`src/rtl/mac_dot_ctrl.sv`:
```
// rtl/mac_dot_ctrl.sv - dot-product sequencer feeding an external MAC datapath
//
// Purpose:
//   Accepts a job of len operand pairs, streams each accepted pair into the
//   registered MAC operand outputs, waits for the MAC pipeline to settle and
//   holds the accumulated result until it is acknowledged.
//
// Configuration:
//   MAC_DOT_CTRL_ABORT_EN - adds the abort input; abort in CLEAR/FEED/DRAIN
//                           drops the job and pulses mac_clr for one cycle.
//
// Ports:
//   clk, reset          - rising-edge clock, synchronous active-high reset
//   start, len, busy    - job request, operand-pair count, job in progress
//   in_valid, in_ready,
//   in_a, in_b          - operand stream handshake and data
//   mac_a, mac_b        - registered operands to the MAC datapath
//   mac_clr             - MAC accumulator clear
//   mac_out             - MAC accumulator value (MAC_LAT cycles behind mac_a/b)
//   res_valid, res,
//   res_ack             - result handshake
//   abort               - job abort (only with MAC_DOT_CTRL_ABORT_EN)

module mac_dot_ctrl #(
  parameter int MAC_LAT = 1
) (
  input  logic        clk,
  input  logic        reset,
  input  logic        start,
  input  logic [7:0]  len,
  output logic        busy,
  input  logic        in_valid,
  output logic        in_ready,
  input  logic [15:0] in_a,
  input  logic [15:0] in_b,
  output logic [15:0] mac_a,
  output logic [15:0] mac_b,
  output logic        mac_clr,
  input  logic [37:0] mac_out,
  output logic        res_valid,
  output logic [37:0] res,
  input  logic        res_ack
`ifdef MAC_DOT_CTRL_ABORT_EN
  ,
  input  logic        abort
`endif
);

  localparam logic [2:0] S_IDLE  = 3'd0;
  localparam logic [2:0] S_CLEAR = 3'd1;
  localparam logic [2:0] S_FEED  = 3'd2;
  localparam logic [2:0] S_DRAIN = 3'd3;
  localparam logic [2:0] S_HOLD  = 3'd4;

  // DRAIN lasts MAC_LAT+1 cycles: one for the last operand register to be
  // consumed, MAC_LAT for the accumulator to reflect it.
  localparam int            DW    = $clog2(MAC_LAT + 2);
  localparam logic [DW-1:0] DLAST = DW'(MAC_LAT);

  logic [2:0]    state;
  logic [7:0]    len_q;
  logic [7:0]    cnt;
  logic [DW-1:0] dcnt;
  logic          clr_pulse;
  logic          abort_hit;
  logic          accept;

`ifdef MAC_DOT_CTRL_ABORT_EN
  assign abort_hit = abort &&
                     ((state == S_CLEAR) || (state == S_FEED) || (state == S_DRAIN));
`else
  assign abort_hit = 1'b0;
`endif

  assign busy      = (state != S_IDLE);
  assign in_ready  = (state == S_FEED);
  assign res_valid = (state == S_HOLD);
  assign accept    = in_valid && in_ready;

  // The accumulator is cleared while reset is held, for the CLEAR cycle of
  // every job, and for the single cycle following an abort.
  assign mac_clr   = reset || (state == S_CLEAR) || clr_pulse;

  always_ff @(posedge clk) begin
    if (reset) begin
      state     <= S_IDLE;
      len_q     <= '0;
      cnt       <= '0;
      dcnt      <= '0;
      mac_a     <= '0;
      mac_b     <= '0;
      res       <= '0;
      clr_pulse <= 1'b0;
    end else if (abort_hit) begin
      state     <= S_IDLE;
      cnt       <= '0;
      dcnt      <= '0;
      mac_a     <= '0;
      mac_b     <= '0;
      clr_pulse <= 1'b1;
    end else begin
      clr_pulse <= 1'b0;
      case (state)
        S_IDLE: begin
          mac_a <= '0;
          mac_b <= '0;
          if (start) begin
            if (len != 8'd0) begin
              len_q <= len;
              cnt   <= '0;
              state <= S_CLEAR;
            end else begin
              // Empty job: the result is known without touching the MAC.
              res   <= '0;
              state <= S_HOLD;
            end
          end
        end

        S_CLEAR: begin
          mac_a <= '0;
          mac_b <= '0;
          state <= S_FEED;
        end

        S_FEED: begin
          if (accept) begin
            mac_a <= in_a;
            mac_b <= in_b;
            cnt   <= cnt + 8'd1;
            if ((cnt + 8'd1) == len_q) begin
              dcnt  <= '0;
              state <= S_DRAIN;
            end
          end else begin
            // A bubble presents a zero product so the sum is unaffected.
            mac_a <= '0;
            mac_b <= '0;
          end
        end

        S_DRAIN: begin
          mac_a <= '0;
          mac_b <= '0;
          if (dcnt == DLAST) begin
            res   <= mac_out;
            state <= S_HOLD;
          end else begin
            dcnt <= dcnt + 1'b1;
          end
        end

        S_HOLD: begin
          // A start arriving with the acknowledge only releases the result.
          if (res_ack) begin
            state <= S_IDLE;
          end
        end

        default: begin
          state <= S_IDLE;
          mac_a <= '0;
          mac_b <= '0;
        end
      endcase
    end
  end

endmodule

```
`config.mk`:
```
export PLATFORM = asap7
export DESIGN_NAME = mac_dot_ctrl
export DESIGN_NICKNAME = d
export VERILOG_FILES = /design/src/rtl/mac_dot_ctrl.sv
export SDC_FILE = /design/constraint.sdc
export NUM_CORES = 1
export LEC_CHECK = 0
export BUFFER_PORTS_ARGS = -buffer_cell BUFx2_ASAP7_75t_R
export CORE_AREA = 1 1 12 12.2
export CORNER = BC
export CTS_BUF_LIST = BUFx8_ASAP7_75t_R
export CTS_CLUSTER_DIAMETER = 15
export DETAILED_ROUTE_END_ITERATION = 16
export DIE_AREA = 0 0 13 13.2
export GPL_ROUTABILITY_DRIVEN = 0
export GPL_TIMING_DRIVEN = 0
export PLACE_DENSITY = 0.92
export SLEW_MARGIN = 20
export SYNTH_ARGS = -nofsm -noshare
export SYNTH_HDL_FRONTEND = slang
export SYNTH_SLANG_ARGS = --single-unit
```
`constraint.sdc`:
```
# times in ps, capacitances in fF
create_clock -name clk -period 270 [get_ports clk]
set_input_delay 40.5 -clock clk [delete_from_list [all_inputs] [get_ports clk]]
set_output_delay 40.5 -clock clk [all_outputs]
set_load 1 [all_outputs]
```
==> results.md, run 1 <==
* H-tree depth at 3
* TritonCTS Sinks at 91
* FF-to-FF path depth at 7
* Least-Margin Pin Slew at 51.1 ps
* Register area at 26.5 um2
* F_max at 3910 MHz
* Post-synth ARST share at 0
* Avg WL per Cell at 1.67 um
* CTS resizes at 0
* Min-Delay Path Depth at 3
* WL final at 1.27 mm
* Die H at 13.2 um
* Most frequent cells after synthesis: INVx1 (126), DFFHQNx1 (91), AND2x2 (45)
* Pre-antenna DRT Iters at 3
* Total grt overflow at 0
* Chip width at 13 um
* Top post-synthesis cells by area: DFFHQNx1 (42%), OAI22x1 (9.1%), INVx1 (8.6%), AOI22x1 (7.3%), AND2x2 (6.2%)
* End of the critical path: res_valid
* Worst skew pair latency at 41 ps
* Initial Util at 0.527
* Relative slew slack at 0.840
* Distinct cells, synth at 32
* Worst setup SP type: flop
* Largest net degree at the start of global routing at 15
* Cells after DPL at 749
* Row cnt at 41
* Ant diodes at 0
* Worst r2r src: cnt[0]$_SDFFE_PP0P_
* VDD IR max at 9.74 mV
* Fin crit period at 256 ps
* Footprint of the multi-input gates at 28.8 um2
* Post-synth net total at 595
* Fraction of the yosys area taken by sequential cells at 0.415
* Global-route wire length before repair at 2.06 mm
* Synth top area share at 0.415
* Final Non-Filler Cells at 765
* # Max-Cap Violations at 0
* CTS tree: done
* Slack of the critical path at 14.2 ps
* Syn_area_per_cell at 0.125 um2
* PortBufs at 155
* Main synth FF type: DFFHQNx1
* Worst Setup SP: state[2]$_SDFFE_PP0P_
* Setup Viol. Count Final at 0
* Core area at 121 um2
* Final hold vios at 0
* P&R area growth vs syn at 24.9%
* Root Buffer: BUFx8
* Final Skew at 2.62 ps
* Synth Register Bits at 91
* Number of global-route vias before repair at 4752
* Worst slack at placement at 46.6 ps
* Share of post-route cells with drive strength above 1 at 0.413
* Critical Path Sink Type: output port
* Detailed-route DRC error count at 0
* Dpl hpwl at 1.03 mm
* Fin nets at 761
* Leak at 50.7 nW
* Pwr dens at 17400 mW/mm2
* Fill count at 568
* Initial DRC count at 79
* Hold_sp: in_a[3]
* IO Pins at 157
* WP data required at 230 ps
* Critical-path maximum fanout at 10
* Hold buffers post-CTS at 0
* Setup TNS at 0 ps
* FF-to-FF setup slack at 49 ps
* Count leader, synth: INVx1
* Via density per instance at 6.32
* Mapped Area at 63.9 um2
* RSZ-0062 raised after global routing: no
* Ys Warns at 1
* Post CTS Setup Buffer Count at 0
* Data arrival, critical path at 215 ps
* Clk slew on worst S/H paths at 14 ps
* Fin crit share at 0.948
* Hold slack at 12.4 ps
* DRT antenna net count at 0
* Die area at 172 um2
* CTS buffer count at 9
* Critical path class: flop to output port
* Reg-to-Reg End: state[2]$_SDFFE_PP0P_
* Clock buffer depth at 2
* Total GRT Usage at 0.0904
* Leading area contributor after synthesis: DFFHQNx1
* Cells after Synth at 512
* Status: finished clean
* Min-delay worst type: input port to flop
* Vias at 4838
* Slew Viols, Final at 0
==> cell usage in the layout (no fill, tap or decap), types with 6 or more instances in the layout <==
cell and count:
OR2x2 6, OR4x1 6, XNOR2x2 7, BUFx2 176, NAND2x1 14, OA211x2 9
DFFHQNx1 91, INVx1 127, OAI22x1 40, NOR2x1 38, AND2x2 45, AND3x1 7
BUFx3 7, AOI21x1 6, AO21x1 10, OR3x1 11, AOI22x1 32, AND4x1 6
BUFx8 11, OA21x2 8
==> per-layer routing <==
metal	part of all wire	vias to the layer above	global-route usage	wire, um
M1	-	1965	-	-
M2	0.36	2466	0.186	454
M3	0.48	290	0.182	612
M4	0.089	117	0.0307	114
M5	0.072	0	0.0450	92
M6	0	0	0	0
M7	0	-	0	0
==> flip-flops by register name, indices dropped and copies added, names as in the netlist <==
name,count
dcnt,2
res,38
state,3
mac_b,16
cnt,8
mac_a,16
len_q,8
==> power by group <==
part | leakage, nW | switching [mW] | internal, mW
combinational | 33.8 | 0.241 | 0.191
sequential | 15.0 | 0.0185 | 0.567
clock | 1.89 | 0.179 | 0.192
total | 50.7 | 0.439 | 0.949
==> final cells by class <==
type	instances	share of cell area
multi-input combinational	259	0.360
sequential	91	0.332
inverter	126	0.0690
timing repair buffer	155	0.141
buffer	36	0.0391
clock buffer	11	0.0241
clock inverter	5	0.00420
tap	82	0.0299
==> worst min-delay path by stage <==
stage | endpoint | slack, ps
floorplan | dcnt[1]$_SDFFE_PP0P_ | 40
detailed placement | dcnt[1]$_SDFFE_PP0P_ | 41
finish | mac_a[3]$_SDFFE_PP0N_ | 12
global route | mac_b[10]$_SDFFE_PP0N_ | 11
CTS | mac_a[3]$_SDFFE_PP0N_ | 12
global placement | dcnt[1]$_SDFFE_PP0P_ | 41
==> through the flow <==
stage                util  power [mW]  area, um2
floorplan               -       0.950       63.9
global placement    0.640        1.03       77.6
detailed placement  0.640        1.03       77.6
CTS                 0.658        1.39       79.9
global route        0.658        1.43       79.9
finish              0.658        1.39       79.9
==> worst max-delay path: stages, from the launching register on <==
cell and delay (ps):
DFFHQNx1 43, BUFx2 28, OR2x2 20, INVx1 21
BUFx2 38, BUFx2 21
==> cell families after synthesis <==
logic type | share of synthesized area
xor+xnor | 0.0176
compound gates | 0.239
buf+inv | 0.135
flops | 0.415
simple gates | 0.193
No activity file was read; power rests on OpenSTA's default activity.
==> inputs of run 2 (changes only) <==
Settings changed: REMOVE_ABC_BUFFERS from default to 1.
==> run 2 against run 1 <==
Die area unchanged; flip-flop and latch count unchanged; register-to-register slack got worse by 35 ps; combinational power decreased by 13%; core utilization decreased by 2.3 points; worst setup slack got worse by 0.21 ps; critical path type is now flop to flop.
==> results.md, run 2 (synthesis results as in run 1) <==
* Status: finished clean
* WP data required at 304 ps (+74 ps)
* Hold_sp: in_b[12]
* Data arrival, critical path at 290 ps (+75 ps)
* Via density per instance at 6.40 (+1.2%)
* Post CTS Setup Buffer Count at 0 (unchanged)
* Initial DRC count at 65 (-18%)
* Final Skew at 2.57 ps (-0.0484 ps)
* Dpl hpwl at 958 um (-6.9%)
* Die area at 172 um2 (unchanged)
* Global-route wire length before repair at 2.02 mm (-2.2%)
* IO Pins at 157 (unchanged)
* PortBufs at 156 (+0.65%)
* M4 Wirelength at 96 um (-16%)
* Top reg by flops: res
* Slowest stage cell, crit path: DFFHQNx1
* Total GRT Usage at 0.0883 (-0.00213)
* Initial Util at 0.527 (unchanged)
* Hold buffers post-CTS at 0 (unchanged)
* CP cell instances: NAND3x1 > OR3x1 > NAND2x1 > AND2x2 > OAI22x1 > AND2x2
* Root Buffer: BUFx8
* P&R area growth vs syn at 20.6%
* WL final at 1.26 mm (-1.3%)
* Top Registers: res: 38 flops, mac_a: 16 flops, mac_b: 16 flops
* TritonCTS Sinks at 91 (unchanged)
* Worst setup SP type: flop
* Total grt overflow at 0 (unchanged)
* Footprint of the multi-input gates at 28.8 um2 (+0.25%)
* Detailed-route DRC error count at 0 (unchanged)
* Largest net degree at the start of global routing at 55 (+40)
* Critical path class: flop to flop
* M3 routed WL at 631 um (+3.1%)
* Final hold vios at 0 (unchanged)
* DRT antenna net count at 0 (unchanged)
* Largest register FFs at 38 (unchanged)
* Cells after DPL at 715 (-4.5%)
* # Max-Cap Violations at 0 (unchanged)
* Leak at 48.0 nW (-5.3%)
* CTS buffer count at 9 (unchanged)
* Critical-path maximum fanout at 38 (+28)
* FF-to-FF setup slack at 14 ps (-35 ps)
* Layout Utilization at 0.635 (-0.0229)
* H-tree depth at 3 (unchanged)
* WL M2 at 403 um (-11%)
* F_max at 3910 MHz (about the same)
* Relative slew slack at 0.407 (-0.433)
* Worst r2r src: state[2]$_SDFFE_PP0P_
* Slew Viols, Final at 0 (unchanged)
* Hold EP: mac_b[12]$_SDFFE_PP0N_
* Register area at 26.6 um2 (about the same)
* Fin nets at 727 (-4.5%)
* Chip width at 13 um (unchanged)
* Fill count at 586 (+3.2%)
* Critical Path Sink Type: flop
* Vias at 4680 (-3.3%)
* Fin crit share at 0.948 (about the same)
* Number of global-route vias before repair at 4656 (-2.0%)
* Final Non-Filler Cells at 731 (-4.4%)
* Share of post-route cells with drive strength above 1 at 0.384 (-0.0292)
* FF-to-FF path depth at 6 (-1)
* Worst skew pair latency at 41 ps (about the same)
* Die H at 13.2 um (unchanged)
* Core area at 121 um2 (unchanged)
* RSZ-0062 raised after global routing: no
* Clk slew on worst S/H paths at 13 ps (about the same)
* Row cnt at 41 (unchanged)
* CTS tree: done
* Fin crit period at 256 ps (+0.213 ps)
* Critical path's most frequent cell: AND2x2
* Hold slack at 13.1 ps (+0.746 ps)
* Ant diodes at 0 (unchanged)
* Pwr dens at 17200 mW/mm2 (-0.84%)
* Setup TNS at 0 ps (unchanged)
* Crit path largest cell delay at 64 ps (+21 ps)
* Pre-antenna DRT Iters at 3 (unchanged)
* Reg-to-Reg End: res[7]$_SDFFE_PP0P_
* Min-delay worst type: input port to flop
* Clock buffer depth at 2 (unchanged)
* Avg WL per Cell at 1.72 um (+3.3%)
* Min-Delay Path Depth at 3 (unchanged)
* VDD IR max at 9.22 mV (-5.3%)
* Setup Viol. Count Final at 0 (unchanged)
* Most frequent cells in the layout: BUFx2 (156), INVx1 (128), DFFHQNx1 (90)
* Least-Margin Pin Slew at 190 ps (+139 ps)
* Tot Pwr at 1.33 mW (-4.3%)
* Commonest non-fill, non-tap cell in the layout: BUFx2
[run 2: cell types whose count changed in the layout (fill, tap and decap cells not counted), sizes merged]
cell,change
BUF,-35
INV,+1
[run 2: worst max-delay path: cells and delay by family, from the launching register on]
| family | cells | cell delay [ps] |
|---|---|---|
| DFF | 1 | 64 |
| AOI/OAI and AO/OA | 1 | 26 |
| and+or+nand+nor | 5 | 143 |
[run 2: worst max-delay path by stage]
| stage | startpoint | end | slack [ps] | cells after the start |
|---|---|---|---|---|
| 5_1_grt | state[1]$_SDFFE_PP0P_ | res_valid | 10 | 4 |
| 6_report | state[2]$_SDFFE_PP0P_ | res[7]$_SDFFE_PP0P_ | 14 | 6 |
| 3_5_place_dp | reset | len_q[4]$_SDFFE_PP0P_ | -83 | 3 |
| 2_1_floorplan | state[2]$_SDFFE_PP0P_ | res[0]$_SDFFE_PP0P_ | -18 | 4 |
| 4_1_cts | state[0]$_SDFFE_PP0P_ | res_valid | 3 | 4 |
| 3_3_place_gp | reset | len_q[4]$_SDFFE_PP0P_ | -78 | 3 |
[run 2: timing repair]
item	4_1_cts	5_1_grt
setup endpoints to repair	38	9
gates resized for setup	2	3
cloned	0	0
hold endpoints to repair	0	0
[run 2: per-stage QoR]
| step | setup WS (ps) | area, um2 |
|---|---|---|
| global route | 10.1 | 77.1 |
| finish | 13.9 | 77.1 |
| floorplan | -18.1 | 60.8 |
| global placement | -78.0 | 74.6 |
| CTS | 3.02 | 77.0 |
| detailed placement | -82.5 | 74.9 |
[run 2: power by group]
group | internal [mW] | total, mW | switching, mW
sequential | 0.568 | 0.608 | 0.0396
combinational | 0.163 | 0.376 | 0.213
clock | 0.174 | 0.345 | 0.171
total | 0.905 | 1.33 | 0.424
[run 2: cell type report]
cell class / count / area share
Multi-Input combinational cell: 259 / 0.374
Sequential cell: 91 / 0.344
Timing Repair Buffer: 157 / 0.152
Inverter: 126 / 0.0722
Tap cell: 82 / 0.0310
Clock buffer: 10 / 0.0227
Clock inverter: 6 / 0.00397
[run 2: per-layer routing]
| metal | vias to the layer above | GRT usage | part of all wire |
|---|---|---|---|
| M1 | 1897 | - | - |
| M2 | 2383 | 0.168 | 0.32 |
| M3 | 265 | 0.179 | 0.50 |
| M4 | 135 | 0.0262 | 0.076 |
| M5 | 0 | 0.0601 | 0.10 |
| M6 | 0 | 0 | 0 |
| M7 | - | 0 | 0 |
==> inputs of run 3 (changes only) <==
Settings changed: ABC_AREA from default to 1, CORE_AREA 1 1 12 12.2 to 1 1 12.5 12.7, DIE_AREA 0 0 13 13.2 to 0 0 13.5 13.7, HOLD_SLACK_MARGIN from default to 6.0, PLACE_DENSITY 0.92 to 0.9.
==> run 3 against run 2 <==
Core utilization rose by 0.47 points; synthesized area rose by 8.1%; clock power rose by 4%; wire length rose by 13%; flip-flop and latch count did not move; critical endpoint is now res[13]$_SDFFE_PP0P_; highest routed layer unchanged.
==> results.md, run 3 <==
* Fin nets at 784 (+7.8%)
* Die area at 185 um2 (+7.8%)
* Comb power frac at 0.362 (+0.079)
* Clock buffer depth at 2 (unchanged)
* Most frequent cells after synthesis: INVx1 (111), DFFHQNx1 (91), AOI21x1 (64)
* Data arrival, critical path at 290 ps (about the same)
* Setup Viol. Count Final at 0 (unchanged)
* Final Skew at 2.58 ps (+0.00532 ps)
* Largest register FFs at 38 (unchanged)
* Top Registers: res: 38 flops, mac_a: 16 flops, mac_b: 16 flops
* Placement Cell Area at 81.9 um2 (+9.3%)
* WL final at 1.43 mm (+13%)
* F_max at 3950 MHz (+1.2%)
* Slew Viols, Final at 0 (unchanged)
* M3 routed WL at 685 um (+8.6%)
* Worst setup SP type: flop
* Clk pwr share at 0.230 (-0.030)
* Synth Register Bits at 91 (unchanged)
* CTS tree: done
* Top reg by flops: res
* Cells after Synth at 553 (+8.0%)
* Status: finished clean
* Setup TNS at 0 ps (unchanged)
* IO Pins at 157 (unchanged)
* CP cell instances: INVx2 > AND3x4 > AND2x4 > INVx2 > OAI21x1 > BUFx10 > BUFx10 > BUFx6f > OAI21x1 > AOI21x1
* Hold_sp: mac_out[32]
* Crit path largest cell delay at 54 ps (-10 ps)
* Vias at 5147 (+10%)
* Pre-antenna DRT Iters at 4 (+1)
* Most frequent cells in the layout: BUFx2 (156), INVx1 (111), DFFHQNx1 (91)
* Initial Util at 0.520 (-0.00677)
* Relative slew slack at 0.537 (+0.130)
* Ys Warns at 1 (unchanged)
* Min-delay worst type: input port to flop
* CTS buffer count at 9 (unchanged)
* Main synth FF type: DFFHQNx1
* Least-Margin Pin Slew at 148 ps (-41.6 ps)
* Count leader, synth: INVx1
* Row cnt at 43 (+4.9%)
* Min-Delay Path Depth at 3 (unchanged)
* FF-to-FF path depth at 10 (+4)
* Flop pwr share at 0.408 (-0.049)
* Initial DRC count at 153 (+140%)
* Root Buffer: BUFx8
* Critical-path maximum fanout at 12 (-68%)
* Clk slew on worst S/H paths at 14 ps (about the same)
* Pint at 1.02 mW (+12%)
* Ant diodes at 0 (unchanged)
* Distinct cells, synth at 28 (-13%)
* Worst skew pair latency at 42 ps (about the same)
* Reg-to-Reg End: res[13]$_SDFFE_PP0P_
* Worst slack at placement at -38.7 ps (+43.8 ps)
* TritonCTS Sinks at 91 (unchanged)
* P&R area growth vs syn at 23.1%
* Number of global-route vias before repair at 5035 (+8.1%)
* H-tree depth at 3 (unchanged)
* VDD IR max at 6.36 mV (-31%)
* Global-route wire length before repair at 2.33 mm (+16%)
* Synth top area share at 0.384 (-0.0312)
* Layout Utilization at 0.640 (+0.00473)
* WL M2 at 464 um (+15%)
* Dpl hpwl at 1.11 mm (+15%)
* Core area at 133 um2 (+9.5%)
* Top post-synthesis cells by area: DFFHQNx1 (38%), AOI21x1 (11%), OAI21x1 (9.6%), INVx1 (7.0%), NAND2x1 (5.7%)
* RSZ-0062 raised after global routing: no
* Hold EP: res[32]$_SDFFE_PP0P_
* Total grt overflow at 0 (unchanged)
* Pwr dens at 18300 mW/mm2 (+6.2%)
* Die H at 13.7 um (+3.8%)
* Critical path class: flop to flop
* Slowest stage cell, crit path: DFFHQNx1
* Net switching power at 0.540 mW (+28%)
* Largest net degree at the start of global routing at 38 (-31%)
* DRT antenna net count at 0 (unchanged)
* Via density per instance at 6.52 (+1.8%)
* Sw frac at 0.347 (+0.0282)
* Syn_area_per_cell at 0.125 um2 (+0.10%)
* Critical Path Sink Type: flop
* Detailed-route DRC error count at 0 (unchanged)
* WP data required at 308 ps (+4 ps)
* Bufs and invs on worst path at 5 (+5)
* Fin crit share at 0.937 (-0.0115)
* FF-to-FF setup slack at 17 ps (+3 ps)
* Hold buffers post-CTS at 0 (unchanged)
* Total GRT Usage at 0.0965 (+0.00822)
* Chip width at 13.5 um (+3.8%)
* Fraction of the yosys area taken by sequential cells at 0.384 (-0.0312)
* Final hold vios at 0 (unchanged)
* Fin crit period at 253 ps (-3.11 ps)
* Cell count along the critical path at 10 (+4)
* PortBufs at 156 (unchanged)
* Post-synth ARST share at 0 (unchanged)
* M4 Wirelength at 216 um (+130%)
* Avg WL per Cell at 1.81 um (+4.9%)
* Worst r2r src: state[1]$_SDFFE_PP0P_
* Mapped Area at 69.1 um2 (+8.1%)
* Worst path top cell family by delay: buffers and inverters
* Leading area contributor after synthesis: DFFHQNx1
* Hold slack at 13.5 ps (+0.350 ps)
* Commonest non-fill, non-tap cell in the layout: BUFx2
* Slack of the critical path at 17.0 ps (+3.11 ps)
* Share of post-route cells with drive strength above 1 at 0.376 (-0.00725)
* Post-route cell area at 85.1 um2 (+10%)
* # Max-Cap Violations at 0 (unchanged)
* Leak at 55.3 nW (+15%)
[run 3: cell count changes after synthesis, moves of 9 or more]
cell,delta
AND2x2,-9
AO21x1,-10
AO32x1,+32
AOI21x1,+58
AOI22x1,-32
BUFx2,+9
INVx1,-15
NAND2x1,+31
NAND2x2,+10
NOR2x1,-20
OAI21x1,+54
OAI22x1,-40
OR3x1,-11
XOR2x2,+9
[run 3: worst max path at each step]
| stage | startpoint | end | slack, ps |
|---|---|---|---|
| 2_1_floorplan | state[1]$_SDFFE_PP0P_ | res[0]$_SDFFE_PP0P_ | -161 |
| 3_3_place_gp | state[1]$_SDFFE_PP0P_ | res[34]$_SDFFE_PP0P_ | -216 |
| 3_5_place_dp | state[1]$_SDFFE_PP0P_ | res[2]$_SDFFE_PP0P_ | -39 |
| 4_1_cts | state[1]$_SDFFE_PP0P_ | in_ready | 3 |
| 5_1_grt | state[1]$_SDFFE_PP0P_ | res[14]$_SDFFE_PP0P_ | 9 |
| 6_report | state[1]$_SDFFE_PP0P_ | res[13]$_SDFFE_PP0P_ | 17 |
[run 3: area by class of cell]
type	count	area (um2)
Sequential cell	91	26.5
Clock inverter	4	0.335
Clock buffer	10	1.75
Fill cell	601	47.8
Timing Repair Buffer	172	14.2
Inverter	115	5.09
Multi-Input combinational cell	312	34.7
Tap cell	86	2.51
[run 3: cell families after synthesis]
logic type	synth area share
AOI/OAI and AO/OA	0.281
buffers and inverters	0.117
and+or+nand+nor	0.197
xor gates and xnor gates	0.0209
DFF	0.384
[run 3: worst register-to-register path, stage delays in order, from the launching register on]
cell and delay, ps:
DFFHQNx1 54, INVx2 14, AND3x4 25, AND2x4 17
INVx2 8, OAI21x1 30, BUFx10 35, BUFx10 25
BUFx6f 21, OAI21x1 14, AOI21x1 8
[run 3: routing by layer]
| metal | track usage | share of wire | up-vias |
|---|---|---|---|
| M7 | 0 | 0 | - |
| M6 | 0 | 0 | 0 |
| M5 | 0.0333 | 0.042 | 0 |
| M4 | 0.0632 | 0.15 | 67 |
| M3 | 0.193 | 0.48 | 385 |
| M2 | 0.185 | 0.33 | 2626 |
| M1 | - | - | 2069 |
[run 3: per-stage QoR]
stage          cells  total power, mW
3_5_place_dp     768             1.21
4_1_cts          787             1.56
5_1_grt          790             1.60
3_3_place_gp     759             1.16
6_report         790             1.56
2_1_floorplan    517             1.04
[run 3: power groups by stage]
stage / logic, mW / registers [mW] / clock network, mW
after global placement: 0.506 / 0.652 / 0
after CTS: 0.561 / 0.636 / 0.361
final: 0.563 / 0.636 / 0.359
after detailed placement: 0.554 / 0.653 / 0
after global routing: 0.589 / 0.638 / 0.376
after floorplan: 0.386 / 0.650 / 0
[run 3: what timing repair did]
action | CTS | global route
pin swaps | 1 | 0
gates cloned | 1 | 0
setup buffers | 4 | 3
setup endpoints to repair | 38 | 13
gates resized for setup | 1 | 1
